$ cat src/rtl/relay_alu_pkg.sv
// Shared types and constants for the relay-computer ALU result stage.
// Function codes follow the front-panel encoding used by the gate array.
package relay_alu_pkg;

  typedef enum logic [2:0] {
    FUNC_ADD = 3'b000,
    FUNC_INC = 3'b001,
    FUNC_AND = 3'b010,
    FUNC_OR  = 3'b011,
    FUNC_XOR = 3'b100,
    FUNC_NOT = 3'b101,
    FUNC_SHL = 3'b110,
    FUNC_CLR = 3'b111
  } alu_func_e;

  typedef enum logic [1:0] {
    ST_IDLE   = 2'd0,
    ST_SETTLE = 2'd1,
    ST_WRITE  = 2'd2
  } alu_state_e;

  localparam logic DEST_A = 1'b0;
  localparam logic DEST_D = 1'b1;

  // Wide enough for the largest legal settle delay (15).
  localparam int CNT_W = 4;

endpackage

$ cat src/rtl/alu_result_stage_if.sv
// Request/operand/result bundle between the gate array, sequencer and the
// ALU result stage.
interface alu_result_stage_if #(
  parameter int WIDTH = 8
);
  import relay_alu_pkg::*;

  logic             req;
  alu_func_e        func;
  logic             dest;
  logic [WIDTH-1:0] b;
  logic [WIDTH-1:0] c;
  logic [WIDTH-1:0] and_in;
  logic [WIDTH-1:0] or_in;
  logic [WIDTH-1:0] xor_in;
  logic [WIDTH-1:0] not_in;
  logic             busy;
  logic             done;
  logic [WIDTH-1:0] a_reg;
  logic [WIDTH-1:0] d_reg;
  logic             flag_zero;
  logic             flag_carry;
  logic             flag_sign;

  modport master (
    output req, func, dest, b, c, and_in, or_in, xor_in, not_in,
    input  busy, done, a_reg, d_reg, flag_zero, flag_carry, flag_sign
  );

  modport slave (
    input  req, func, dest, b, c, and_in, or_in, xor_in, not_in,
    output busy, done, a_reg, d_reg, flag_zero, flag_carry, flag_sign
  );

endinterface

$ cat src/rtl/alu_result_mux.sv
// Combinational result/carry selection from the captured operands.
// Adder, incrementer and shifter are formed here; logic ops pass through.
module alu_result_mux
  import relay_alu_pkg::*;
#(
  parameter int WIDTH = 8
) (
  input  alu_func_e        func,
  input  logic [WIDTH-1:0] b,
  input  logic [WIDTH-1:0] c,
  input  logic [WIDTH-1:0] and_in,
  input  logic [WIDTH-1:0] or_in,
  input  logic [WIDTH-1:0] xor_in,
  input  logic [WIDTH-1:0] not_in,
  output logic [WIDTH-1:0] result,
  output logic             carry
);

  logic [WIDTH:0] sum_add;
  logic [WIDTH:0] sum_inc;

  assign sum_add = {1'b0, b} + {1'b0, c};
  assign sum_inc = {1'b0, b} + (WIDTH+1)'(1);

  always_comb begin
    result = '0;
    carry  = 1'b0;
    case (func)
      FUNC_ADD: begin
        result = sum_add[WIDTH-1:0];
        carry  = sum_add[WIDTH];
      end
      FUNC_INC: begin
        result = sum_inc[WIDTH-1:0];
        carry  = sum_inc[WIDTH];
      end
      FUNC_AND: result = and_in;
      FUNC_OR:  result = or_in;
      FUNC_XOR: result = xor_in;
      FUNC_NOT: result = not_in;
      FUNC_SHL: begin
        result = {b[WIDTH-2:0], 1'b0};
        carry  = b[WIDTH-1];
      end
      FUNC_CLR: result = '0;
      default:  result = '0;
    endcase
  end

endmodule

$ cat src/rtl/alu_result_stage.sv
// Relay ALU result stage: latches operands on request, waits out the relay
// settle time, then writes the selected result into A or D with flags.
module alu_result_stage
  import relay_alu_pkg::*;
#(
  parameter int WIDTH         = 8,
  parameter int SETTLE_CYCLES = 4
) (
  input  logic                clk,
  input  logic                reset,
  alu_result_stage_if.slave   bus
);

  localparam logic [CNT_W-1:0] CNT_LOAD = CNT_W'(SETTLE_CYCLES - 1);

  alu_state_e       state_q, state_d;
  logic [CNT_W-1:0] cnt_q, cnt_d;
  logic             busy_q, busy_d;
  logic             done_q, done_d;
  logic [WIDTH-1:0] areg_q, areg_d;
  logic [WIDTH-1:0] dreg_q, dreg_d;
  logic             zero_q, zero_d;
  logic             carry_q, carry_d;
  logic             sign_q, sign_d;

  alu_func_e        func_q, func_d;
  logic             dest_q, dest_d;
  logic [WIDTH-1:0] b_q, b_d;
  logic [WIDTH-1:0] c_q, c_d;
  logic [WIDTH-1:0] and_q, and_d;
  logic [WIDTH-1:0] or_q, or_d;
  logic [WIDTH-1:0] xor_q, xor_d;
  logic [WIDTH-1:0] not_q, not_d;

  logic [WIDTH-1:0] result;
  logic             carry;

  alu_result_mux #(.WIDTH(WIDTH)) u_mux (
    .func   (func_q),
    .b      (b_q),
    .c      (c_q),
    .and_in (and_q),
    .or_in  (or_q),
    .xor_in (xor_q),
    .not_in (not_q),
    .result (result),
    .carry  (carry)
  );

  always_comb begin
    state_d = state_q;
    cnt_d   = cnt_q;
    done_d  = 1'b0;
    areg_d  = areg_q;
    dreg_d  = dreg_q;
    zero_d  = zero_q;
    carry_d = carry_q;
    sign_d  = sign_q;
    func_d  = func_q;
    dest_d  = dest_q;
    b_d     = b_q;
    c_d     = c_q;
    and_d   = and_q;
    or_d    = or_q;
    xor_d   = xor_q;
    not_d   = not_q;

    case (state_q)
      ST_IDLE: begin
        if (bus.req) begin
          state_d = ST_SETTLE;
          cnt_d   = CNT_LOAD;
          func_d  = bus.func;
          dest_d  = bus.dest;
          b_d     = bus.b;
          c_d     = bus.c;
          and_d   = bus.and_in;
          or_d    = bus.or_in;
          xor_d   = bus.xor_in;
          not_d   = bus.not_in;
        end
      end
      ST_SETTLE: begin
        if (cnt_q == '0) state_d = ST_WRITE;
        else             cnt_d   = cnt_q - CNT_W'(1);
      end
      ST_WRITE: begin
        state_d = ST_IDLE;
        done_d  = 1'b1;
        if (dest_q == DEST_D) dreg_d = result;
        else                  areg_d = result;
        zero_d  = (result == '0);
        carry_d = carry;
        sign_d  = result[WIDTH-1];
      end
      default: state_d = ST_IDLE;
    endcase

    // Busy stays up through the cycle in which the write becomes visible.
    busy_d = (state_d != ST_IDLE) || (state_q == ST_WRITE);
  end

  always_ff @(posedge clk) begin
    if (reset) begin
      state_q <= ST_IDLE;
      cnt_q   <= '0;
      busy_q  <= 1'b0;
      done_q  <= 1'b0;
      areg_q  <= '0;
      dreg_q  <= '0;
      zero_q  <= 1'b0;
      carry_q <= 1'b0;
      sign_q  <= 1'b0;
    end else begin
      state_q <= state_d;
      cnt_q   <= cnt_d;
      busy_q  <= busy_d;
      done_q  <= done_d;
      areg_q  <= areg_d;
      dreg_q  <= dreg_d;
      zero_q  <= zero_d;
      carry_q <= carry_d;
      sign_q  <= sign_d;
    end
  end

  // Operand latches are only read after a capture, so they need no reset.
  always_ff @(posedge clk) begin
    func_q <= func_d;
    dest_q <= dest_d;
    b_q    <= b_d;
    c_q    <= c_d;
    and_q  <= and_d;
    or_q   <= or_d;
    xor_q  <= xor_d;
    not_q  <= not_d;
  end

  assign bus.busy       = busy_q;
  assign bus.done       = done_q;
  assign bus.a_reg      = areg_q;
  assign bus.d_reg      = dreg_q;
  assign bus.flag_zero  = zero_q;
  assign bus.flag_carry = carry_q;
  assign bus.flag_sign  = sign_q;

endmodule

$ cat src/flat_wrapper.sv
// flat-port wrapper written by rule: the top's interface ports become plain ports
module alu_result_stage_flat import relay_alu_pkg::*;
#(
  parameter int WIDTH         = 8,
  parameter int SETTLE_CYCLES = 4
)
  (clk, reset, bus_req, bus_func, bus_dest, bus_b, bus_c, bus_and_in, bus_or_in, bus_xor_in, bus_not_in, bus_busy, bus_done, bus_a_reg, bus_d_reg, bus_flag_zero, bus_flag_carry, bus_flag_sign);
  alu_result_stage_if #(.WIDTH(WIDTH)) bus_i ();
  input  logic clk;
  input  logic reset;
  input wire logic [$bits(bus_i.req)-1:0] bus_req;
  input wire logic [$bits(bus_i.func)-1:0] bus_func;
  input wire logic [$bits(bus_i.dest)-1:0] bus_dest;
  input wire logic [$bits(bus_i.b)-1:0] bus_b;
  input wire logic [$bits(bus_i.c)-1:0] bus_c;
  input wire logic [$bits(bus_i.and_in)-1:0] bus_and_in;
  input wire logic [$bits(bus_i.or_in)-1:0] bus_or_in;
  input wire logic [$bits(bus_i.xor_in)-1:0] bus_xor_in;
  input wire logic [$bits(bus_i.not_in)-1:0] bus_not_in;
  output wire logic [$bits(bus_i.busy)-1:0] bus_busy;
  output wire logic [$bits(bus_i.done)-1:0] bus_done;
  output wire logic [$bits(bus_i.a_reg)-1:0] bus_a_reg;
  output wire logic [$bits(bus_i.d_reg)-1:0] bus_d_reg;
  output wire logic [$bits(bus_i.flag_zero)-1:0] bus_flag_zero;
  output wire logic [$bits(bus_i.flag_carry)-1:0] bus_flag_carry;
  output wire logic [$bits(bus_i.flag_sign)-1:0] bus_flag_sign;
  assign bus_i.req = bus_req;
  assign bus_i.func = bus_func;
  assign bus_i.dest = bus_dest;
  assign bus_i.b = bus_b;
  assign bus_i.c = bus_c;
  assign bus_i.and_in = bus_and_in;
  assign bus_i.or_in = bus_or_in;
  assign bus_i.xor_in = bus_xor_in;
  assign bus_i.not_in = bus_not_in;
  assign bus_busy = bus_i.busy;
  assign bus_done = bus_i.done;
  assign bus_a_reg = bus_i.a_reg;
  assign bus_d_reg = bus_i.d_reg;
  assign bus_flag_zero = bus_i.flag_zero;
  assign bus_flag_carry = bus_i.flag_carry;
  assign bus_flag_sign = bus_i.flag_sign;
  alu_result_stage #(.WIDTH(WIDTH), .SETTLE_CYCLES(SETTLE_CYCLES)) u_core (.clk(clk), .reset(reset), .bus(bus_i));
endmodule
$ cat config.mk
export PLATFORM = asap7
export DESIGN_NAME = alu_result_stage_flat
export DESIGN_NICKNAME = d
export VERILOG_FILES = /design/src/rtl/relay_alu_pkg.sv /design/src/rtl/alu_result_stage_if.sv /design/src/rtl/alu_result_mux.sv /design/src/rtl/alu_result_stage.sv /design/src/flat_wrapper.sv
export SDC_FILE = /design/constraint.sdc
export NUM_CORES = 1
export LEC_CHECK = 0
export ABC_CLOCK_PERIOD_IN_PS = 330
export BUFFER_PORTS_ARGS = -buffer_cell BUFx2_ASAP7_75t_R
export CORE_MARGIN = 1.2
export CORE_UTILIZATION = 39
export CORNER = BC
export CTS_BUF_LIST = BUFx8_ASAP7_75t_R BUFx16f_ASAP7_75t_R
export CTS_CLUSTER_SIZE = 10
export DETAILED_ROUTE_END_ITERATION = 6
export PLACE_DENSITY_LB_ADDON = 0.25
export SKIP_CTS_REPAIR_TIMING = 1
export SKIP_LAST_GASP = 1
export SLEW_MARGIN = 5
export SYNTH_ARGS = -nofsm -noshare
export SYNTH_HDL_FRONTEND = slang
export SYNTH_HIERARCHICAL = 1
export SYNTH_MINIMUM_KEEP_SIZE = 0
export SYNTH_SLANG_ARGS = --single-unit
$ cat constraint.sdc
# times in ps, capacitances in fF
create_clock -name clk -period 330 [get_ports clk]
set_input_delay 49.5 -clock clk [delete_from_list [all_inputs] [get_ports clk]]
set_output_delay 49.5 -clock clk [all_outputs]
set_load 2 [all_outputs]
$ cat asap7_excerpts/config.mk
# From asap7/config.mk (excerpt)
# A value set with ?= is a default, which the design's own settings replace.
export DONT_USE_CELLS          = *x1p*_ASAP7* *xp*_ASAP7*
export DONT_USE_CELLS          += SDF* ICG*
export MIN_ROUTING_LAYER       ?= M2
export MIN_CLK_ROUTING_LAYER   ?= M4
export MAX_ROUTING_LAYER       ?= M7
$ cat asap7_excerpts/tech.lef
# From asap7/lef/asap7_tech_1x_201209.lef (excerpt)
LAYER M2
  TYPE ROUTING ;
  DIRECTION HORIZONTAL ;
  WIDTH 0.018 ;
  PITCH 0.045 0.036 ;
END M2
LAYER M3
  TYPE ROUTING ;
  DIRECTION VERTICAL ;
  PITCH 0.036 ;
  WIDTH 0.018 ;
END M3
LAYER M4
  TYPE ROUTING ;
  DIRECTION HORIZONTAL ;
  PITCH 0.048 ;
  WIDTH 0.024 ;
END M4
LAYER M5
  TYPE ROUTING ;
  DIRECTION VERTICAL ;
  PITCH 0.048 ;
  WIDTH 0.024 ;
END M5
LAYER M6
  TYPE ROUTING ;
  DIRECTION HORIZONTAL ;
  PITCH 0.064 ;
  WIDTH 0.032 ;
END M6
LAYER M7
  TYPE ROUTING ;
  DIRECTION VERTICAL ;
  PITCH 0.064 ;
  WIDTH 0.032 ;
  TYPE ROUTING ;
  DIRECTION VERTICAL ;
END M7
# From asap7/lef/asap7sc7p5t_28_R_1x_220121a.lef (excerpt)
SITE asap7sc7p5t
  CLASS CORE ;
  SIZE 0.054 BY 0.270 ;
END asap7sc7p5t
$ cat asap7_excerpts/setRC.tcl
# From asap7/setRC.tcl (excerpt)
# Resistance in kohm and capacitance in fF, per um of wire. Final timing uses extracted values instead.
set_layer_rc -layer M2 -resistance 4.62311E-02 -capacitance 1.84542E-01
set_layer_rc -layer M3 -resistance 3.63251E-02 -capacitance 1.53955E-01
set_layer_rc -layer M4 -resistance 2.03083E-02 -capacitance 1.89434E-01
set_layer_rc -layer M5 -resistance 1.93005E-02 -capacitance 1.71593E-01
set_layer_rc -layer M6 -resistance 1.18619E-02 -capacitance 1.76146E-01
set_layer_rc -layer M7 -resistance 1.25311E-02 -capacitance 1.47030E-01
set_wire_rc -signal -resistance 3.23151E-02 -capacitance 1.73323E-01
set_wire_rc -clock -resistance 5.13971E-02 -capacitance 1.44549E-01
$ cat asap7_excerpts/cells.lib
/* Excerpt of the cell library that the flow read, with its values unchanged. It holds, for a
   selection of cell families, the type with the most total area after synthesis of run 1. It also
   covers part of the worst setup path after layout of run 1. Delay tables are given for some arcs
   of that path. Where several tables fit an arc's edges, the slowest sets its delay; tables that
   set no delay on this path are left out. The other tables are samples, cut to their first index
   points. All files have the units and conditions of the first. Other cells, attributes and tables
   are omitted. */
/* asap7/lib/NLDM/asap7sc7p5t_AO_RVT_FF_nldm_211120.lib.gz */
library (asap7sc7p5t_AO_RVT_FF_nldm_211120) {
  delay_model : table_lookup;
  capacitive_load_unit (1,ff);
  leakage_power_unit : "1pW";
  time_unit : "1ps";
  voltage_unit : "1V";
  nom_temperature : 0;
  nom_voltage : 0.77;
  operating_conditions (PVT_0P77V_0C) {
    process : 1;
    temperature : 0;
    voltage : 0.77;
  }
  lu_table_template (delay_template_7x7_x1) {
    variable_1 : input_net_transition;
    variable_2 : total_output_net_capacitance;
  }
  cell (AO211x2_ASAP7_75t_R) {
    area : 0.23328;
    pin (Y) {
      direction : output;
      function : "(A1 * A2) + (B) + (C)";
      max_capacitance : 92.16;
      timing () {
        related_pin : "B";
        timing_sense : positive_unate;
        timing_type : combinational;
        when : "(A1 * !A2 * !C)";
        cell_fall (delay_template_7x7_x1) {
          index_1 ("5, 10, 20, 40, 80, 160, 320");
          index_2 ("1.44, 2.88, 5.76, 11.52, 23.04, 46.08, 92.16");
          values ( \
            "16.9285, 19.4275, 23.552, 30.7974, 44.4207, 71.2358, 124.708", \
            "18.0711, 20.5558, 24.6892, 31.9429, 45.5718, 72.3801, 125.855", \
            "20.2656, 22.7499, 26.8783, 34.1288, 47.7602, 74.5676, 128.038", \
            "23.4845, 26.068, 30.3102, 37.6921, 51.4089, 78.2341, 131.708", \
            "27.9605, 30.6583, 35.0257, 42.4857, 56.2985, 83.2454, 136.735", \
            "33.8668, 36.775, 41.416, 49.009, 62.8601, 89.8227, 143.475", \
            "40.912, 44.2799, 49.3465, 57.3571, 71.4281, 98.2404, 151.832" \
          );
        }
      }
    }
    pin (A1) {
      direction : input;
      capacitance : 0.99904;
    }
    pin (A2) {
      direction : input;
      capacitance : 0.946684;
    }
    pin (B) {
      direction : input;
      capacitance : 0.903784;
    }
    pin (C) {
      direction : input;
      capacitance : 0.944065;
    }
  }
  cell (AO21x1_ASAP7_75t_R) {
    area : 0.08748;
    leakage_power () {
      value : 82.0151;
    }
    pin (Y) {
      direction : output;
      function : "(A1 * A2) + (B)";
      max_capacitance : 46.08;
    }
    pin (A1) {
      direction : input;
      capacitance : 0.620008;
    }
    pin (A2) {
      direction : input;
      capacitance : 0.634173;
    }
    pin (B) {
      direction : input;
      capacitance : 0.634463;
    }
  }
}
/* asap7/lib/NLDM/asap7sc7p5t_INVBUF_RVT_FF_nldm_220122.lib.gz */
library (asap7sc7p5t_INVBUF_RVT_FF_nldm_211120) {
  cell (INVx1_ASAP7_75t_R) {
    area : 0.04374;
    leakage_power () {
      value : 32.6162;
    }
    pin (Y) {
      direction : output;
      function : "!A";
      max_capacitance : 46.08;
    }
    pin (A) {
      direction : input;
      capacitance : 0.683716;
    }
  }
}
/* asap7/lib/NLDM/asap7sc7p5t_OA_RVT_FF_nldm_211120.lib.gz */
library (asap7sc7p5t_OA_RVT_FF_nldm_211120) {
  cell (OA211x2_ASAP7_75t_R) {
    area : 0.11664;
    leakage_power () {
      value : 109.87;
    }
    pin (Y) {
      direction : output;
      function : "(A1 * B * C) + (A2 * B * C)";
      max_capacitance : 92.16;
    }
    pin (A1) {
      direction : input;
      capacitance : 0.541166;
    }
    pin (A2) {
      direction : input;
      capacitance : 0.570419;
    }
    pin (B) {
      direction : input;
      capacitance : 0.437017;
    }
    pin (C) {
      direction : input;
      capacitance : 0.447261;
    }
  }
}
/* asap7/lib/NLDM/asap7sc7p5t_SIMPLE_RVT_FF_nldm_211120.lib.gz */
library (asap7sc7p5t_SIMPLE_RVT_FF_nldm_250407) {
  lu_table_template (delay_template_7x7) {
    variable_1 : input_net_transition;
    variable_2 : total_output_net_capacitance;
  }
  cell (AND2x2_ASAP7_75t_R) {
    area : 0.08748;
    cell_leakage_power : 91.3895;
    leakage_power () {
      value : 91.3895;
    }
    pin (Y) {
      direction : output;
      function : "(A * B)";
      max_capacitance : 92.16;
    }
    pin (A) {
      direction : input;
      capacitance : 0.565527;
    }
    pin (B) {
      direction : input;
      capacitance : 0.577011;
    }
  }
  cell (OR5x1_ASAP7_75t_R) {
    area : 0.11664;
    pin (Y) {
      direction : output;
      function : "(A) + (B) + (C) + (D) + (E)";
      max_capacitance : 46.08;
      timing () {
        related_pin : "E";
        timing_sense : positive_unate;
        timing_type : combinational;
        cell_fall (delay_template_7x7) {
          index_1 ("5, 10, 20, 40, 80, 160, 320");
          index_2 ("0.72, 1.44, 2.88, 5.76, 11.52, 23.04, 46.08");
          values ( \
            "31.5083, 34.6834, 39.835, 48.3359, 63.0679, 90.3514, 143.77", \
            "32.3439, 35.5111, 40.6736, 49.1681, 63.9006, 91.1815, 144.6", \
            "33.7983, 36.968, 42.1233, 50.6051, 65.3382, 92.6386, 146.06", \
            "36.176, 39.3605, 44.5211, 53.0345, 67.7755, 95.0875, 148.482", \
            "39.1863, 42.4702, 47.7857, 56.4203, 71.3412, 98.781, 152.188", \
            "43.464, 46.8916, 52.3713, 61.2829, 76.4368, 104.05, 157.606", \
            "50.9656, 54.6716, 60.5459, 69.905, 85.5438, 113.487, 167.243" \
          );
        }
      }
    }
    pin (A) {
      direction : input;
      capacitance : 0.56734;
    }
    pin (B) {
      direction : input;
      capacitance : 0.522478;
    }
    pin (C) {
      direction : input;
      capacitance : 0.520474;
    }
    pin (D) {
      direction : input;
      capacitance : 0.52088;
    }
    pin (E) {
      direction : input;
      capacitance : 0.561649;
    }
  }
}
/* asap7/lib/NLDM/asap7sc7p5t_SEQ_RVT_FF_nldm_220123.lib */
library (asap7sc7p5t_SEQ_RVT_FF_nldm_220123) {
  power_lut_template (passive_power_template_7x1) {
    variable_1 : input_transition_time;
  }
  cell (DFFHQNx1_ASAP7_75t_R) {
    area : 0.2916;
    leakage_power () {
      value : 150.698;
    }
    pin (QN) {
      direction : output;
      function : "IQN";
      max_capacitance : 46.08;
    }
    pin (CLK) {
      direction : input;
      capacitance : 0.52201;
      internal_power () {
        when : "(!D * !QN)";
        fall_power (passive_power_template_7x1) {
          index_1 ("5, 10, 20");
          values ( \
            "0.729938, 0.724046, 0.718802" \
          );
        }
      }
    }
    pin (D) {
      direction : input;
      capacitance : 0.62135;
    }
    ff (IQN,IQNN) {
      clocked_on : "CLK";
      next_state : "!D";
    }
  }
}
; The excerpt's cells in the synthesized netlist of run 1
[synth_cells_by_type]
columns = lib_cell, n, area_um2
row1 = DFFHQNx1, 79, 23.036
row2 = AND2x2, 72, 6.299
row3 = AO21x1, 71, 6.211
row4 = INVx1, 85, 3.718
row5 = OA211x2, 20, 2.333
row6 = AO211x2, 2, 0.467
row7 = OR5x1, 1, 0.117
row8 = types not in the excerpt (37), 150, 17.700
row9 = all cells, 480, 59.880

; Cell delays on the worst setup path of the routed design of run 1
; Extracted parasitics: loads include the wires, and delays are computed at the effective capacitance, not at the whole load.
[layout_launch]
path_type = reg2reg
launch_clock_arrival_ps = 39.9
[layout_path_arcs]
columns = lib_cell, pins, edges, wire_delay_in_ps, input_slew_ps, output_load_fF, cell_delay_ps
row1 = DFFHQNx1, CLK->QN, rise->fall, 0.0, 11.8, 0.73, 34.3
row2 = INVx1, A->Y, fall->rise, 0.1, 12.7, 10.47, 32.8
row3 = INVx1, A->Y, rise->fall, 1.2, 66.8, 5.07, 30.1
row4 = AND2x2, A->Y, fall->fall, 0.4, 41.1, 4.77, 30.0
row5 = AO32x1, B1->Y, fall->fall, 0.2, 17.3, 1.20, 25.6
row6 = AO211x2, C->Y, fall->fall, 0.1, 11.0, 1.21, 17.3
row7 = AO211x2, B->Y, fall->fall, 0.1, 7.3, 2.72, 19.6
row8 = OR4x1, D->Y, fall->fall, 0.1, 11.3, 0.64, 26.1
row9 = OR5x1, E->Y, fall->fall, 0.0, 9.3, 0.72, 32.2
row10 = INVx1, A->Y, fall->rise, 0.0, 11.1, 0.70, 6.8
row11 = AO21x1, A2->Y, rise->rise, 0.1, 7.6, 0.75, 13.2
[layout_capture]
arrival_ps = 310.3
required_ps = 362.8
slack_ps = 52.5

==> flow_results.xml, run 1 <==
<?xml version="1.0" encoding="UTF-8"?>
<metrics>
  <group name="critical_path">
    <metric name="critical_path_class" unit="">reg -&gt; reg</metric>
    <metric name="critical_path_at" unit="ps">310</metric>
    <metric name="crit_path_frequent_cell" unit="">INVx1_ASAP7_75t_R</metric>
    <metric name="cp_slowest_stage_delay" unit="ps">34</metric>
    <metric name="critPathCaptureType" unit="">flip-flop</metric>
    <metric name="cp_data_required_time" unit="ps">363</metric>
    <metric name="path_cells" unit="">INVx1, INVx1, AND2x2, AO32x1, AO211x2, AO211x2, OR4x1, OR5x1, INVx1, AO21x1</metric>
    <metric name="cpMaxStageDelayCell" unit="">DFFHQNx1_ASAP7_75t_R</metric>
    <metric name="setup.worst_path.start_class" unit="">flip-flop</metric>
    <metric name="critical_path_origin" unit="">u_core/func_q[0]$_DFFE_PP_</metric>
    <metric name="timing.critical_path.fanout_max" unit="">15</metric>
    <metric name="r2r_start" unit="">u_core/func_q[0]$_DFFE_PP_</metric>
  </group>
  <group name="clocking">
    <metric name="numCtsBuffers" unit="">9</metric>
    <metric name="clock_latency_of_the_later_clocked_register_in_the_worst_skew_pair" unit="ps">41</metric>
    <metric name="tritoncts_num_sinks" unit="">79</metric>
    <metric name="cts-root-buf" unit="">BUFx8_ASAP7_75t_R</metric>
    <metric name="h-tree-depth" unit="">3</metric>
    <metric name="clock_tree_from_tritoncts" unit="">built</metric>
    <metric name="clock_path_buffers" unit="">2</metric>
    <metric name="cts.clk_slew.worst_paths" unit="ps">12</metric>
  </group>
  <group name="floorplanning">
    <metric name="core" unit="sq um">150</metric>
    <metric name="io-pin-count" unit="">76</metric>
    <metric name="start_util" unit="%">40.0</metric>
    <metric name="chipWidth" unit="microns">14.8</metric>
    <metric name="std_cell_rows" unit="">45</metric>
    <metric name="die_height" unit="microns">14.8</metric>
    <metric name="floorplan.die_area" unit="sq um">219</metric>
  </group>
  <group name="global_routing">
    <metric name="grt-ovfl-total" unit="">0</metric>
    <metric name="grt_m2_use" unit="%">14.9</metric>
    <metric name="grt_pass1_vias" unit="">3882</metric>
    <metric name="grt_use_m4" unit="%">3.01</metric>
    <metric name="m3_track_utilization_from_global_routing" unit="%">12.5</metric>
    <metric name="grt_first_pass_wirelength" unit="mm">1.84</metric>
    <metric name="pin_count_of_the_biggest_net_entering_global_routing" unit="">47</metric>
    <metric name="gr_peak_layer" unit="">M2</metric>
    <metric name="overall_routing_resource_usage" unit="%">6.76</metric>
  </group>
  <group name="sta">
    <metric name="timing_max_transition_violations_final" unit="">0</metric>
    <metric name="report.final.hold_viol_count" unit="">0</metric>
    <metric name="unrepaired_setup_endpoints_after_global_routing" unit="">false</metric>
    <metric name="achievable-frequency" unit="GHz">3.60</metric>
    <metric name="worst_slew_pin_slew" unit="ps">115</metric>
    <metric name="period_needed" unit="ps">277</metric>
    <metric name="final.period_utilization" unit="%">84.1</metric>
    <metric name="report.final.setup_viol" unit="">0</metric>
    <metric name="finalSetupTns" unit="ps">0</metric>
    <metric name="max_slew_margin" unit="%">63.9</metric>
    <metric name="fin_worst_hold_slack" unit="ps">20.1</metric>
    <metric name="finClkSkew" unit="ps">2.15</metric>
  </group>
  <group name="logic_synthesis">
    <metric name="synth-main-ff-cell" unit="">DFFHQNx1_ASAP7_75t_R</metric>
    <metric name="syn_inst" unit="">480</metric>
    <metric name="synth_area" unit="sq um">59.9</metric>
    <metric name="synth.largest_area_cell" unit="">DFFHQNx1_ASAP7_75t_R</metric>
    <metric name="synth-warning-count" unit="">34</metric>
    <metric name="synth_common_cells" unit="">INVx1_ASAP7_75t_R, DFFHQNx1_ASAP7_75t_R, AND2x2_ASAP7_75t_R</metric>
    <metric name="library_cells_used_by_synthesis" unit="">44</metric>
    <metric name="syn_area_per_cell" unit="sq um">0.125</metric>
    <metric name="synthDominantCellAreaShare" unit="%">38.5</metric>
    <metric name="ys_async_sr_fraction" unit="%">0</metric>
    <metric name="synth-seq-cells" unit="">79</metric>
    <metric name="syn_nets" unit="">536</metric>
    <metric name="synth.most_common_cell" unit="">INVx1_ASAP7_75t_R</metric>
    <metric name="synth.yosys.seq_area_share" unit="%">38.5</metric>
    <metric name="synthTopCellsByArea" unit="">DFFHQNx1_ASAP7_75t_R, AND2x2_ASAP7_75t_R, AO21x1_ASAP7_75t_R</metric>
  </group>
  <group name="drt">
    <metric name="drt_pass1_iterations" unit="">4</metric>
    <metric name="totalWireLength" unit="mm">1.17</metric>
    <metric name="final_antenna_net_count" unit="">0</metric>
    <metric name="drt-wirelength-per-cell" unit="microns">1.83</metric>
    <metric name="vias_per_cell" unit="">6.42</metric>
    <metric name="post-route-drc-count" unit="">0</metric>
    <metric name="drt_iter0_drc" unit="">74</metric>
    <metric name="routed-via-count" unit="">4089</metric>
  </group>
  <group name="cells_and_area">
    <metric name="num-nets-final" unit="">598</metric>
    <metric name="antennaDiodeCount" unit="">0</metric>
    <metric name="area.sequential" unit="sq um">23.0</metric>
    <metric name="multiInputGateArea" unit="sq um">30.0</metric>
    <metric name="num-fill-cells" unit="">772</metric>
    <metric name="post-route-cell-area" unit="sq um">67.6</metric>
    <metric name="area_growth_syn_to_layout" unit="%">13.0</metric>
    <metric name="layout-drive-gt1-share" unit="%">41.3</metric>
  </group>
  <group name="worst_hold_path">
    <metric name="worst_hold_startpoint" unit="">reset</metric>
    <metric name="min_path_type" unit="">in -&gt; reg</metric>
  </group>
  <group name="pwr">
    <metric name="pwr_density_cell" unit="mW/mm^2">16700</metric>
    <metric name="max-vdd-ir-drop" unit="mV">3.29</metric>
    <metric name="leakagePower" unit="nW">41.8</metric>
  </group>
  <group name="placement">
    <metric name="buffer_ports.inserted" unit="">75</metric>
    <metric name="place_area" unit="sq um">65.4</metric>
    <metric name="hpwlAfterDp" unit="microns">909</metric>
    <metric name="finalWeightedCongestion" unit="">0.570</metric>
  </group>
  <group name="job">
    <metric name="timing.max_cap.violations" unit="">0</metric>
  </group>
  <group name="run_status">
    <metric name="run_status" unit="">completed</metric>
  </group>
</metrics>
## layout make-up
| class | instances | area share (%) |
|---|---|---|
| clock inverter | 5 | 0.431 |
| sequential | 79 | 34.1 |
| timing repair buffer | 79 | 8.69 |
| inverter | 87 | 5.78 |
| clock buffer | 11 | 2.85 |
| multi-input combinational | 286 | 44.3 |
| tap | 90 | 3.88 |
## power breakdown
part | internal, W | switching [W] | leakage (nW) | total, W
combinational | 0.000201 | 0.000191 | 27.4 | 0.000392
clock | 0.000155 | 0.000126 | 1.84 | 0.000281
sequential | 0.000435 | 0.0000180 | 12.5 | 0.000453
total | 0.000792 | 0.000335 | 41.8 | 0.00113
## routing by layer
| layer | routed length [microns] | part of all wire (%) |
|---|---|---|
| M2 | 475 | 41 |
| M3 | 529 | 45 |
| M4 | 107 | 9.2 |
| M5 | 52 | 4.5 |
| M6 | 0 | 0 |
| M7 | 0 | 0 |
## worst paths after layout
check,endpoint,slack [ps],depth (start not counted)
worst min-delay path,u_core/cnt_q[2]$_SDFFE_PP0P_,20,2
worst min register to register,u_core/or_q[5]$_DFFE_PP_,45,2
worst max-delay path,u_core/bus.flag_zero$_SDFFE_PP0P_,53,10
worst max register to register,u_core/bus.flag_zero$_SDFFE_PP0P_,53,10
## cell families (layout without fill, tap and decap cells)
| logic type | after synthesis | in the layout | share of synthesized area (%) |
|---|---|---|---|
| buffers and inverters | 115 | 182 | 11.5 |
| DFF | 79 | 79 | 38.5 |
| adders and majority gates | 3 | 3 | 0.779 |
| and+or+nand+nor | 130 | 130 | 19.9 |
| AOI/OAI and AO/OA | 136 | 136 | 24.8 |
| xor gates and xnor gates | 17 | 17 | 4.58 |
## stage by stage
stage | setup WS, ps | instances | total power (W) | util [%]
after floorplan | 47.1 | 480 | 0.000813 | -
final | 52.5 | 637 | 0.00113 | 45.2
after global placement | 54.2 | 621 | 0.000853 | 43.7
after global routing | 45.9 | 637 | 0.00116 | 45.2
after detailed placement | 51.2 | 621 | 0.000855 | 43.7
after CTS | 55.2 | 637 | 0.00113 | 45.2
## cell usage in the layout, fill, tap and decap left out, types with 3 or more instances in the layout
cell type,instances
AND3x1_ASAP7_75t_R,13
OA211x2_ASAP7_75t_R,20
BUFx8_ASAP7_75t_R,11
AO21x1_ASAP7_75t_R,71
OR3x1_ASAP7_75t_R,7
OR2x2_ASAP7_75t_R,5
BUFx3_ASAP7_75t_R,3
AO22x1_ASAP7_75t_R,10
DFFHQNx1_ASAP7_75t_R,79
OA21x2_ASAP7_75t_R,4
XNOR2x2_ASAP7_75t_R,5
OR4x1_ASAP7_75t_R,3
AO32x1_ASAP7_75t_R,9
AO221x1_ASAP7_75t_R,7
NAND2x1_ASAP7_75t_R,19
BUFx2_ASAP7_75t_R,75
INVx1_ASAP7_75t_R,87
XOR2x2_ASAP7_75t_R,11
AND2x2_ASAP7_75t_R,72
## critical path, delay by kind of cell, from the launching register on
kind / cells / cell delay (ps)
compound gates: 4 / 76
buf+inv: 3 / 70
flops: 1 / 34
simple gates: 3 / 88
Note: power is estimated with default switching activity, not from simulation.
==> run 2, diff against run 1 <==
--- a/config.mk
+++ b/config.mk
@@ -5,7 +5,7 @@
 export SDC_FILE = /design/constraint.sdc
 export NUM_CORES = 1
 export LEC_CHECK = 0
-export ABC_CLOCK_PERIOD_IN_PS = 330
+export ABC_CLOCK_PERIOD_IN_PS = 240
 export BUFFER_PORTS_ARGS = -buffer_cell BUFx2_ASAP7_75t_R
 export CORE_MARGIN = 1.2
 export CORE_UTILIZATION = 39
==> constraint.sdc (replaced) <==
# times in ps, capacitances in fF
create_clock -name clk -period 240 [get_ports clk]
set_input_delay 36 -clock clk [delete_from_list [all_inputs] [get_ports clk]]
set_output_delay 36 -clock clk [all_outputs]
set_load 2 [all_outputs]
==> flow_results.xml, run 2 (synthesis gave the netlist of run 1 again) <==
<?xml version="1.0" encoding="UTF-8"?>
<metrics>
  <group name="clocking">
    <metric name="clock_path_buffers" unit="">2</metric>
    <metric name="cts-root-buf" unit="">BUFx8_ASAP7_75t_R</metric>
    <metric name="h-tree-depth" unit="">3</metric>
    <metric name="numCtsBuffers" unit="">9</metric>
    <metric name="tritoncts_num_sinks" unit="">79</metric>
    <metric name="clock_tree_from_tritoncts" unit="">built</metric>
    <metric name="cts.clk_slew.worst_paths" unit="ps">12</metric>
    <metric name="clock_latency_of_the_later_clocked_register_in_the_worst_skew_pair" unit="ps">41</metric>
  </group>
  <group name="pwr">
    <metric name="share_of_total_power_in_sequential_cells" unit="%">37.4</metric>
    <metric name="max-vdd-ir-drop" unit="mV">5.15</metric>
    <metric name="leakagePower" unit="nW">45.2</metric>
    <metric name="clkPwrFrac" unit="%">24.2</metric>
    <metric name="power.share.switching" unit="%">29.0</metric>
    <metric name="switching_power" unit="W">0.000482</metric>
    <metric name="fin_total_pwr" unit="W">0.00167</metric>
    <metric name="pwr_density_cell" unit="mW/mm^2">23200</metric>
    <metric name="comb_power_share" unit="%">38.4</metric>
    <metric name="internal_power" unit="W">0.00118</metric>
  </group>
  <group name="placement">
    <metric name="hpwlAfterDp" unit="microns">949</metric>
    <metric name="finalWeightedCongestion" unit="">0.594</metric>
    <metric name="buffer_ports.inserted" unit="">75</metric>
  </group>
  <group name="floorplanning">
    <metric name="std_cell_rows" unit="">45</metric>
    <metric name="io-pin-count" unit="">76</metric>
    <metric name="floorplan.die_area" unit="sq um">219</metric>
    <metric name="start_util" unit="%">40.0</metric>
    <metric name="die_height" unit="microns">14.8</metric>
    <metric name="core" unit="sq um">150</metric>
    <metric name="chipWidth" unit="microns">14.8</metric>
  </group>
  <group name="job">
    <metric name="timing.max_cap.violations" unit="">0</metric>
  </group>
  <group name="sta">
    <metric name="report.final.setup_viol" unit="">1</metric>
    <metric name="period_needed" unit="ps">251</metric>
    <metric name="finClkSkew" unit="ps">2.74</metric>
    <metric name="post-route-worst-setup-slack" unit="ps">-10.9</metric>
    <metric name="achievable-frequency" unit="GHz">3.99</metric>
    <metric name="fin_worst_hold_slack" unit="ps">6.67</metric>
    <metric name="worst_slew_pin_slew" unit="ps">110</metric>
    <metric name="max_slew_margin" unit="%">65.5</metric>
    <metric name="final.period_utilization" unit="%">105</metric>
    <metric name="timing_max_transition_violations_final" unit="">0</metric>
    <metric name="unrepaired_setup_endpoints_after_global_routing" unit="">true</metric>
    <metric name="report.final.hold_viol_count" unit="">0</metric>
    <metric name="finalSetupTns" unit="ps">-10.9</metric>
  </group>
  <group name="drt">
    <metric name="drt_pass1_iterations" unit="">4</metric>
    <metric name="drt-wirelength-per-cell" unit="microns">1.77</metric>
    <metric name="final_antenna_net_count" unit="">0</metric>
    <metric name="drt_iter0_drc" unit="">82</metric>
    <metric name="totalWireLength" unit="mm">1.21</metric>
    <metric name="routed-via-count" unit="">4346</metric>
    <metric name="post-route-drc-count" unit="">0</metric>
    <metric name="vias_per_cell" unit="">6.38</metric>
    <metric name="wl_m2" unit="microns">507</metric>
    <metric name="routed-wl-m4" unit="microns">95</metric>
    <metric name="dr_wl_m3" unit="microns">558</metric>
    <metric name="topRoutingLayerUsed" unit="">M5</metric>
  </group>
  <group name="critical_path">
    <metric name="timing.reg2reg.worst_path_depth" unit="">11</metric>
    <metric name="critical_path_class" unit="">reg -&gt; reg</metric>
    <metric name="timing.critical_path.fanout_max" unit="">4</metric>
    <metric name="regToRegEndpoint" unit="">u_core/bus.flag_zero$_SDFFE_PP0P_</metric>
    <metric name="setup.worst_path.start_class" unit="">flip-flop</metric>
    <metric name="cp_data_required_time" unit="ps">273</metric>
    <metric name="r2r_start" unit="">u_core/b_q[0]$_DFFE_PP_</metric>
    <metric name="r2r_setup_slack" unit="ps">-11</metric>
    <metric name="critical_path_at" unit="ps">284</metric>
    <metric name="critPathCaptureType" unit="">flip-flop</metric>
  </group>
  <group name="cells_and_area">
    <metric name="layout-drive-gt1-share" unit="%">45.9</metric>
    <metric name="num-nets-final" unit="">642</metric>
    <metric name="area_growth_syn_to_layout" unit="%">20.1</metric>
    <metric name="leading_cell_types_in_the_layout_fill_and_taps_excluded" unit="">INVx1_ASAP7_75t_R, DFFHQNx1_ASAP7_75t_R, BUFx2_ASAP7_75t_R, AND2x2_ASAP7_75t_R, AO21x1_ASAP7_75t_R</metric>
    <metric name="layout.cells.most_common" unit="">INVx1_ASAP7_75t_R</metric>
    <metric name="num-fill-cells" unit="">823</metric>
    <metric name="antennaDiodeCount" unit="">0</metric>
  </group>
  <group name="run_status">
    <metric name="failed_checks" unit="">setup timing</metric>
    <metric name="run_status" unit="">finished, violations left</metric>
  </group>
  <group name="worst_hold_path">
    <metric name="worst_hold_startpoint" unit="">reset</metric>
    <metric name="worstHoldEndpoint" unit="">u_core/cnt_q[2]$_SDFFE_PP0P_</metric>
    <metric name="depth_of_the_worst_hold_timing_path" unit="">2</metric>
    <metric name="min_path_type" unit="">in -&gt; reg</metric>
  </group>
  <group name="global_routing">
    <metric name="pin_count_of_the_biggest_net_entering_global_routing" unit="">53</metric>
    <metric name="grt_first_pass_wirelength" unit="mm">1.91</metric>
    <metric name="grt_pass1_vias" unit="">4158</metric>
    <metric name="overall_routing_resource_usage" unit="%">6.94</metric>
    <metric name="grt-ovfl-total" unit="">0</metric>
  </group>
</metrics>
## run 2: cell count changes in the layout (fill, tap and decap cells not counted), sizes merged
cell  delta
BUF     +45
INV      -1
## run 2: final cells by class
cell class / instances / area (sq um) / share of cell area [%]
Clock inverter: 4 / 0.233 / 0.324
Multi-Input combinational cell: 286 / 30.0 / 41.8
Timing Repair Buffer: 123 / 9.96 / 13.9
Sequential cell: 79 / 23.0 / 32.0
Inverter: 87 / 3.91 / 5.44
Tap cell: 90 / 2.62 / 3.65
Clock buffer: 12 / 2.10 / 2.92
## run 2: critical path, cell delays in order (launching register included)
cell and delay [ps]:
DFFHQNx1_ASAP7_75t_R 36, INVx1_ASAP7_75t_R 10, BUFx3_ASAP7_75t_R 17, AO22x1_ASAP7_75t_R 18
AO22x1_ASAP7_75t_R 21, AO32x1_ASAP7_75t_R 27, XOR2x2_ASAP7_75t_R 22, AO221x1_ASAP7_75t_R 22
OR4x1_ASAP7_75t_R 25, OR5x1_ASAP7_75t_R 26, INVx1_ASAP7_75t_R 7, AO21x1_ASAP7_75t_R 13
## run 2: metrics by stage
stage	cell area [sq um]	worst slack (ps)	cells	util [%]
floorplan	59.9	-31.6	480	-
global placement	69.6	-13.4	665	46.5
detailed placement	69.6	-14.9	665	46.5
CTS	71.9	-12.0	681	48.1
global route	71.9	-17.2	681	48.1
finish	71.9	-10.9	681	48.1
## run 2: how the worst max path moves through the flow
stage | start | to | slack, ps | depth (start not counted)
4_1_cts | u_core/b_q[0]$_DFFE_PP_ | u_core/bus.flag_zero$_SDFFE_PP0P_ | -12 | 12
3_3_place_gp | u_core/b_q[0]$_DFFE_PP_ | u_core/bus.flag_zero$_SDFFE_PP0P_ | -13 | 12
5_1_grt | u_core/c_q[0]$_DFFE_PP_ | u_core/bus.flag_zero$_SDFFE_PP0P_ | -17 | 12
3_5_place_dp | u_core/b_q[0]$_DFFE_PP_ | u_core/bus.flag_zero$_SDFFE_PP0P_ | -15 | 12
2_1_floorplan | u_core/b_q[0]$_DFFE_PP_ | u_core/bus.flag_zero$_SDFFE_PP0P_ | -32 | 13
6_report | u_core/b_q[0]$_DFFE_PP_ | u_core/bus.flag_zero$_SDFFE_PP0P_ | -11 | 11
## run 2: power groups by stage
stage / registers (W) / logic, W / clock network, W
2_1_floorplan: 0.000633 / 0.000485 / 0
3_3_place_gp: 0.000637 / 0.000633 / 0
3_5_place_dp: 0.000637 / 0.000637 / 0
4_1_cts: 0.000623 / 0.000638 / 0.000409
5_1_grt: 0.000625 / 0.000664 / 0.000426
6_report: 0.000623 / 0.000639 / 0.000403
## run 2: routing by layer
metal | global-route usage [%] | vias to the layer above
M7 | 0 | -
M6 | 0 | 0
M5 | 2.69 | 0
M4 | 2.35 | 45
M3 | 13.2 | 204
M2 | 15.7 | 2302
M1 | - | 1795
==> run 3, diff against run 2 <==
--- a/config.mk
+++ b/config.mk
@@ -13,6 +13,7 @@
 export CTS_BUF_LIST = BUFx8_ASAP7_75t_R BUFx16f_ASAP7_75t_R
 export CTS_CLUSTER_SIZE = 10
 export DETAILED_ROUTE_END_ITERATION = 6
+export MAX_ROUTING_LAYER = M5
 export PLACE_DENSITY_LB_ADDON = 0.25
 export SKIP_CTS_REPAIR_TIMING = 1
 export SKIP_LAST_GASP = 1
==> flow_results.xml, run 3 (synthesis gave the netlist of run 1 again) <==
<?xml version="1.0" encoding="UTF-8"?>
<metrics>
  <group name="run_status">
    <metric name="run_status" unit="">finished, violations left</metric>
    <metric name="failed_checks" unit="">setup timing</metric>
  </group>
  <group name="cells_and_area">
    <metric name="num-fill-cells" unit="">803</metric>
    <metric name="area_growth_syn_to_layout" unit="%">20.1</metric>
    <metric name="post-route-cell-area" unit="sq um">71.9</metric>
    <metric name="layout-drive-gt1-share" unit="%">45.9</metric>
    <metric name="num-nets-final" unit="">642</metric>
    <metric name="layout.cells.most_common" unit="">INVx1_ASAP7_75t_R</metric>
    <metric name="antennaDiodeCount" unit="">0</metric>
    <metric name="leading_cell_types_in_the_layout_fill_and_taps_excluded" unit="">INVx1_ASAP7_75t_R, DFFHQNx1_ASAP7_75t_R, BUFx2_ASAP7_75t_R, AND2x2_ASAP7_75t_R, AO21x1_ASAP7_75t_R</metric>
  </group>
  <group name="drt">
    <metric name="routed-wl-m4" unit="microns">79</metric>
    <metric name="wl_m2" unit="microns">521</metric>
    <metric name="post-route-drc-count" unit="">0</metric>
    <metric name="vias_per_cell" unit="">6.29</metric>
    <metric name="routed-via-count" unit="">4281</metric>
    <metric name="drt_pass1_iterations" unit="">4</metric>
    <metric name="dr_wl_m3" unit="microns">562</metric>
    <metric name="totalWireLength" unit="mm">1.21</metric>
    <metric name="drt-wirelength-per-cell" unit="microns">1.78</metric>
    <metric name="drt_iter0_drc" unit="">104</metric>
    <metric name="final_antenna_net_count" unit="">0</metric>
  </group>
  <group name="critical_path">
    <metric name="setup.worst_path.start_class" unit="">flip-flop</metric>
    <metric name="cp_slowest_stage_delay" unit="ps">36</metric>
    <metric name="critical_path.n_buffers_inverters" unit="">3</metric>
    <metric name="timing.critical_path.fanout_max" unit="">2</metric>
    <metric name="critPathCaptureType" unit="">flip-flop</metric>
    <metric name="path_cells" unit="">INVx1, AND2x4, FAx1, INVx1, OA22x2, AOI22x1, XNOR2x2, AO221x1, OR4x1, OR5x1, INVx1, AO21x1</metric>
    <metric name="cpMaxStageDelayCell" unit="">DFFHQNx1_ASAP7_75t_R</metric>
    <metric name="critical_path_origin" unit="">u_core/c_q[0]$_DFFE_PP_</metric>
    <metric name="cp_data_required_time" unit="ps">272</metric>
    <metric name="timing.reg2reg.worst_path_depth" unit="">12</metric>
    <metric name="crit_path_frequent_cell" unit="">INVx1_ASAP7_75t_R</metric>
    <metric name="path_depth" unit="">12</metric>
    <metric name="critical_path_class" unit="">reg -&gt; reg</metric>
    <metric name="cpLargestDelayFamily" unit="">compound AO/OA/AOI/OAI gates</metric>
    <metric name="r2r_start" unit="">u_core/c_q[0]$_DFFE_PP_</metric>
    <metric name="critical_path_at" unit="ps">283</metric>
  </group>
  <group name="pwr">
    <metric name="max-vdd-ir-drop" unit="mV">4.96</metric>
    <metric name="leakagePower" unit="nW">45.2</metric>
    <metric name="pwr_density_cell" unit="mW/mm^2">23200</metric>
  </group>
  <group name="clocking">
    <metric name="clock_tree_from_tritoncts" unit="">built</metric>
    <metric name="h-tree-depth" unit="">3</metric>
    <metric name="cts-root-buf" unit="">BUFx8_ASAP7_75t_R</metric>
    <metric name="numCtsBuffers" unit="">9</metric>
    <metric name="clock_path_buffers" unit="">2</metric>
    <metric name="tritoncts_num_sinks" unit="">79</metric>
    <metric name="cts.clk_slew.worst_paths" unit="ps">12</metric>
    <metric name="clock_latency_of_the_later_clocked_register_in_the_worst_skew_pair" unit="ps">41</metric>
  </group>
  <group name="sta">
    <metric name="report.final.setup_viol" unit="">1</metric>
    <metric name="achievable-frequency" unit="GHz">4.00</metric>
    <metric name="post-route-worst-setup-slack" unit="ps">-10.2</metric>
    <metric name="final.period_utilization" unit="%">104</metric>
    <metric name="timing_max_transition_violations_final" unit="">0</metric>
    <metric name="max_slew_margin" unit="%">68.5</metric>
    <metric name="report.final.hold_viol_count" unit="">0</metric>
    <metric name="unrepaired_setup_endpoints_after_global_routing" unit="">true</metric>
    <metric name="finClkSkew" unit="ps">2.66</metric>
    <metric name="period_needed" unit="ps">250</metric>
    <metric name="worst_slew_pin_slew" unit="ps">101</metric>
  </group>
  <group name="floorplanning">
    <metric name="std_cell_rows" unit="">45</metric>
    <metric name="floorplan.die_area" unit="sq um">219</metric>
    <metric name="chipWidth" unit="microns">14.8</metric>
    <metric name="die_height" unit="microns">14.8</metric>
    <metric name="start_util" unit="%">40.0</metric>
    <metric name="io-pin-count" unit="">76</metric>
    <metric name="core" unit="sq um">150</metric>
  </group>
  <group name="worst_hold_path">
    <metric name="depth_of_the_worst_hold_timing_path" unit="">2</metric>
    <metric name="min_path_type" unit="">in -&gt; reg</metric>
    <metric name="worst_hold_startpoint" unit="">reset</metric>
  </group>
  <group name="job">
    <metric name="timing.max_cap.violations" unit="">0</metric>
  </group>
  <group name="placement">
    <metric name="buffer_ports.inserted" unit="">75</metric>
    <metric name="place_area" unit="sq um">69.6</metric>
    <metric name="dp_slack" unit="ps">-15.0</metric>
    <metric name="hpwlAfterDp" unit="microns">948</metric>
    <metric name="finalWeightedCongestion" unit="">0.666</metric>
  </group>
  <group name="global_routing">
    <metric name="pin_count_of_the_biggest_net_entering_global_routing" unit="">53</metric>
    <metric name="grt_first_pass_wirelength" unit="mm">1.91</metric>
    <metric name="overall_routing_resource_usage" unit="%">9.01</metric>
    <metric name="grt-ovfl-total" unit="">0</metric>
    <metric name="grt_pass1_vias" unit="">4194</metric>
  </group>
</metrics>
[run 3: cell counts in the layout (fill, tap and decap cells not counted)]
No cell type changed its count.
[run 3: where the power goes]
part           switching [W]  total, W  internal, W
Combinational       0.000285  0.000639     0.000354
Sequential         0.0000248  0.000623     0.000598
Clock               0.000173  0.000403     0.000230
Total               0.000482   0.00166      0.00118
[run 3: cell type report]
| type | instances | area, sq um | share of cell area [%] |
|---|---|---|---|
| tap | 90 | 2.62 | 3.65 |
| multi-input combinational | 286 | 30.0 | 41.8 |
| clock buffer | 12 | 2.10 | 2.92 |
| sequential | 79 | 23.0 | 32.0 |
| clock inverter | 4 | 0.233 | 0.324 |
| timing repair buffer | 123 | 9.96 | 13.9 |
| inverter | 87 | 3.91 | 5.44 |
[run 3: final timing paths]
kind	endpoint	slack, ps
min	u_core/cnt_q[2]$_SDFFE_PP0P_	7
max	u_core/bus.flag_zero$_SDFFE_PP0P_	-10
min reg2reg	u_core/or_q[5]$_DFFE_PP_	45
max reg2reg	u_core/bus.flag_zero$_SDFFE_PP0P_	-10
[run 3: worst register-to-register path, delay by kind of cell (launching register included)]
family | cells | stage delay (ps)
AOI/OAI and AO/OA | 4 | 69
adders and majority gates | 1 | 18
and+or+nand+nor | 3 | 66
xor gates and xnor gates | 1 | 25
DFF | 1 | 36
buffers and inverters | 3 | 29
[run 3: metrics by stage]
step | total power [W] | util (%) | cells | hold WS [ps] | TNS, ps
CTS | 0.00167 | 48.1 | 681 | 5.03 | -12.1
global route | 0.00171 | 48.1 | 681 | 5.08 | -16.6
global placement | 0.00127 | 46.5 | 665 | 44.2 | -13.5
floorplan | 0.00112 | - | 480 | 30.7 | -31.6
detailed placement | 0.00127 | 46.5 | 665 | 44.5 | -15.0
finish | 0.00166 | 48.1 | 681 | 6.58 | -10.2
[run 3: metal layers]
layer	track usage, %	share of wire, %	vias up
M7	-	0	-
M2	15.5	43	2258
M4	2.28	6.5	47
M5	2.55	3.7	0
M1	-	-	1795
M3	13.5	46	181
M6	-	0	0
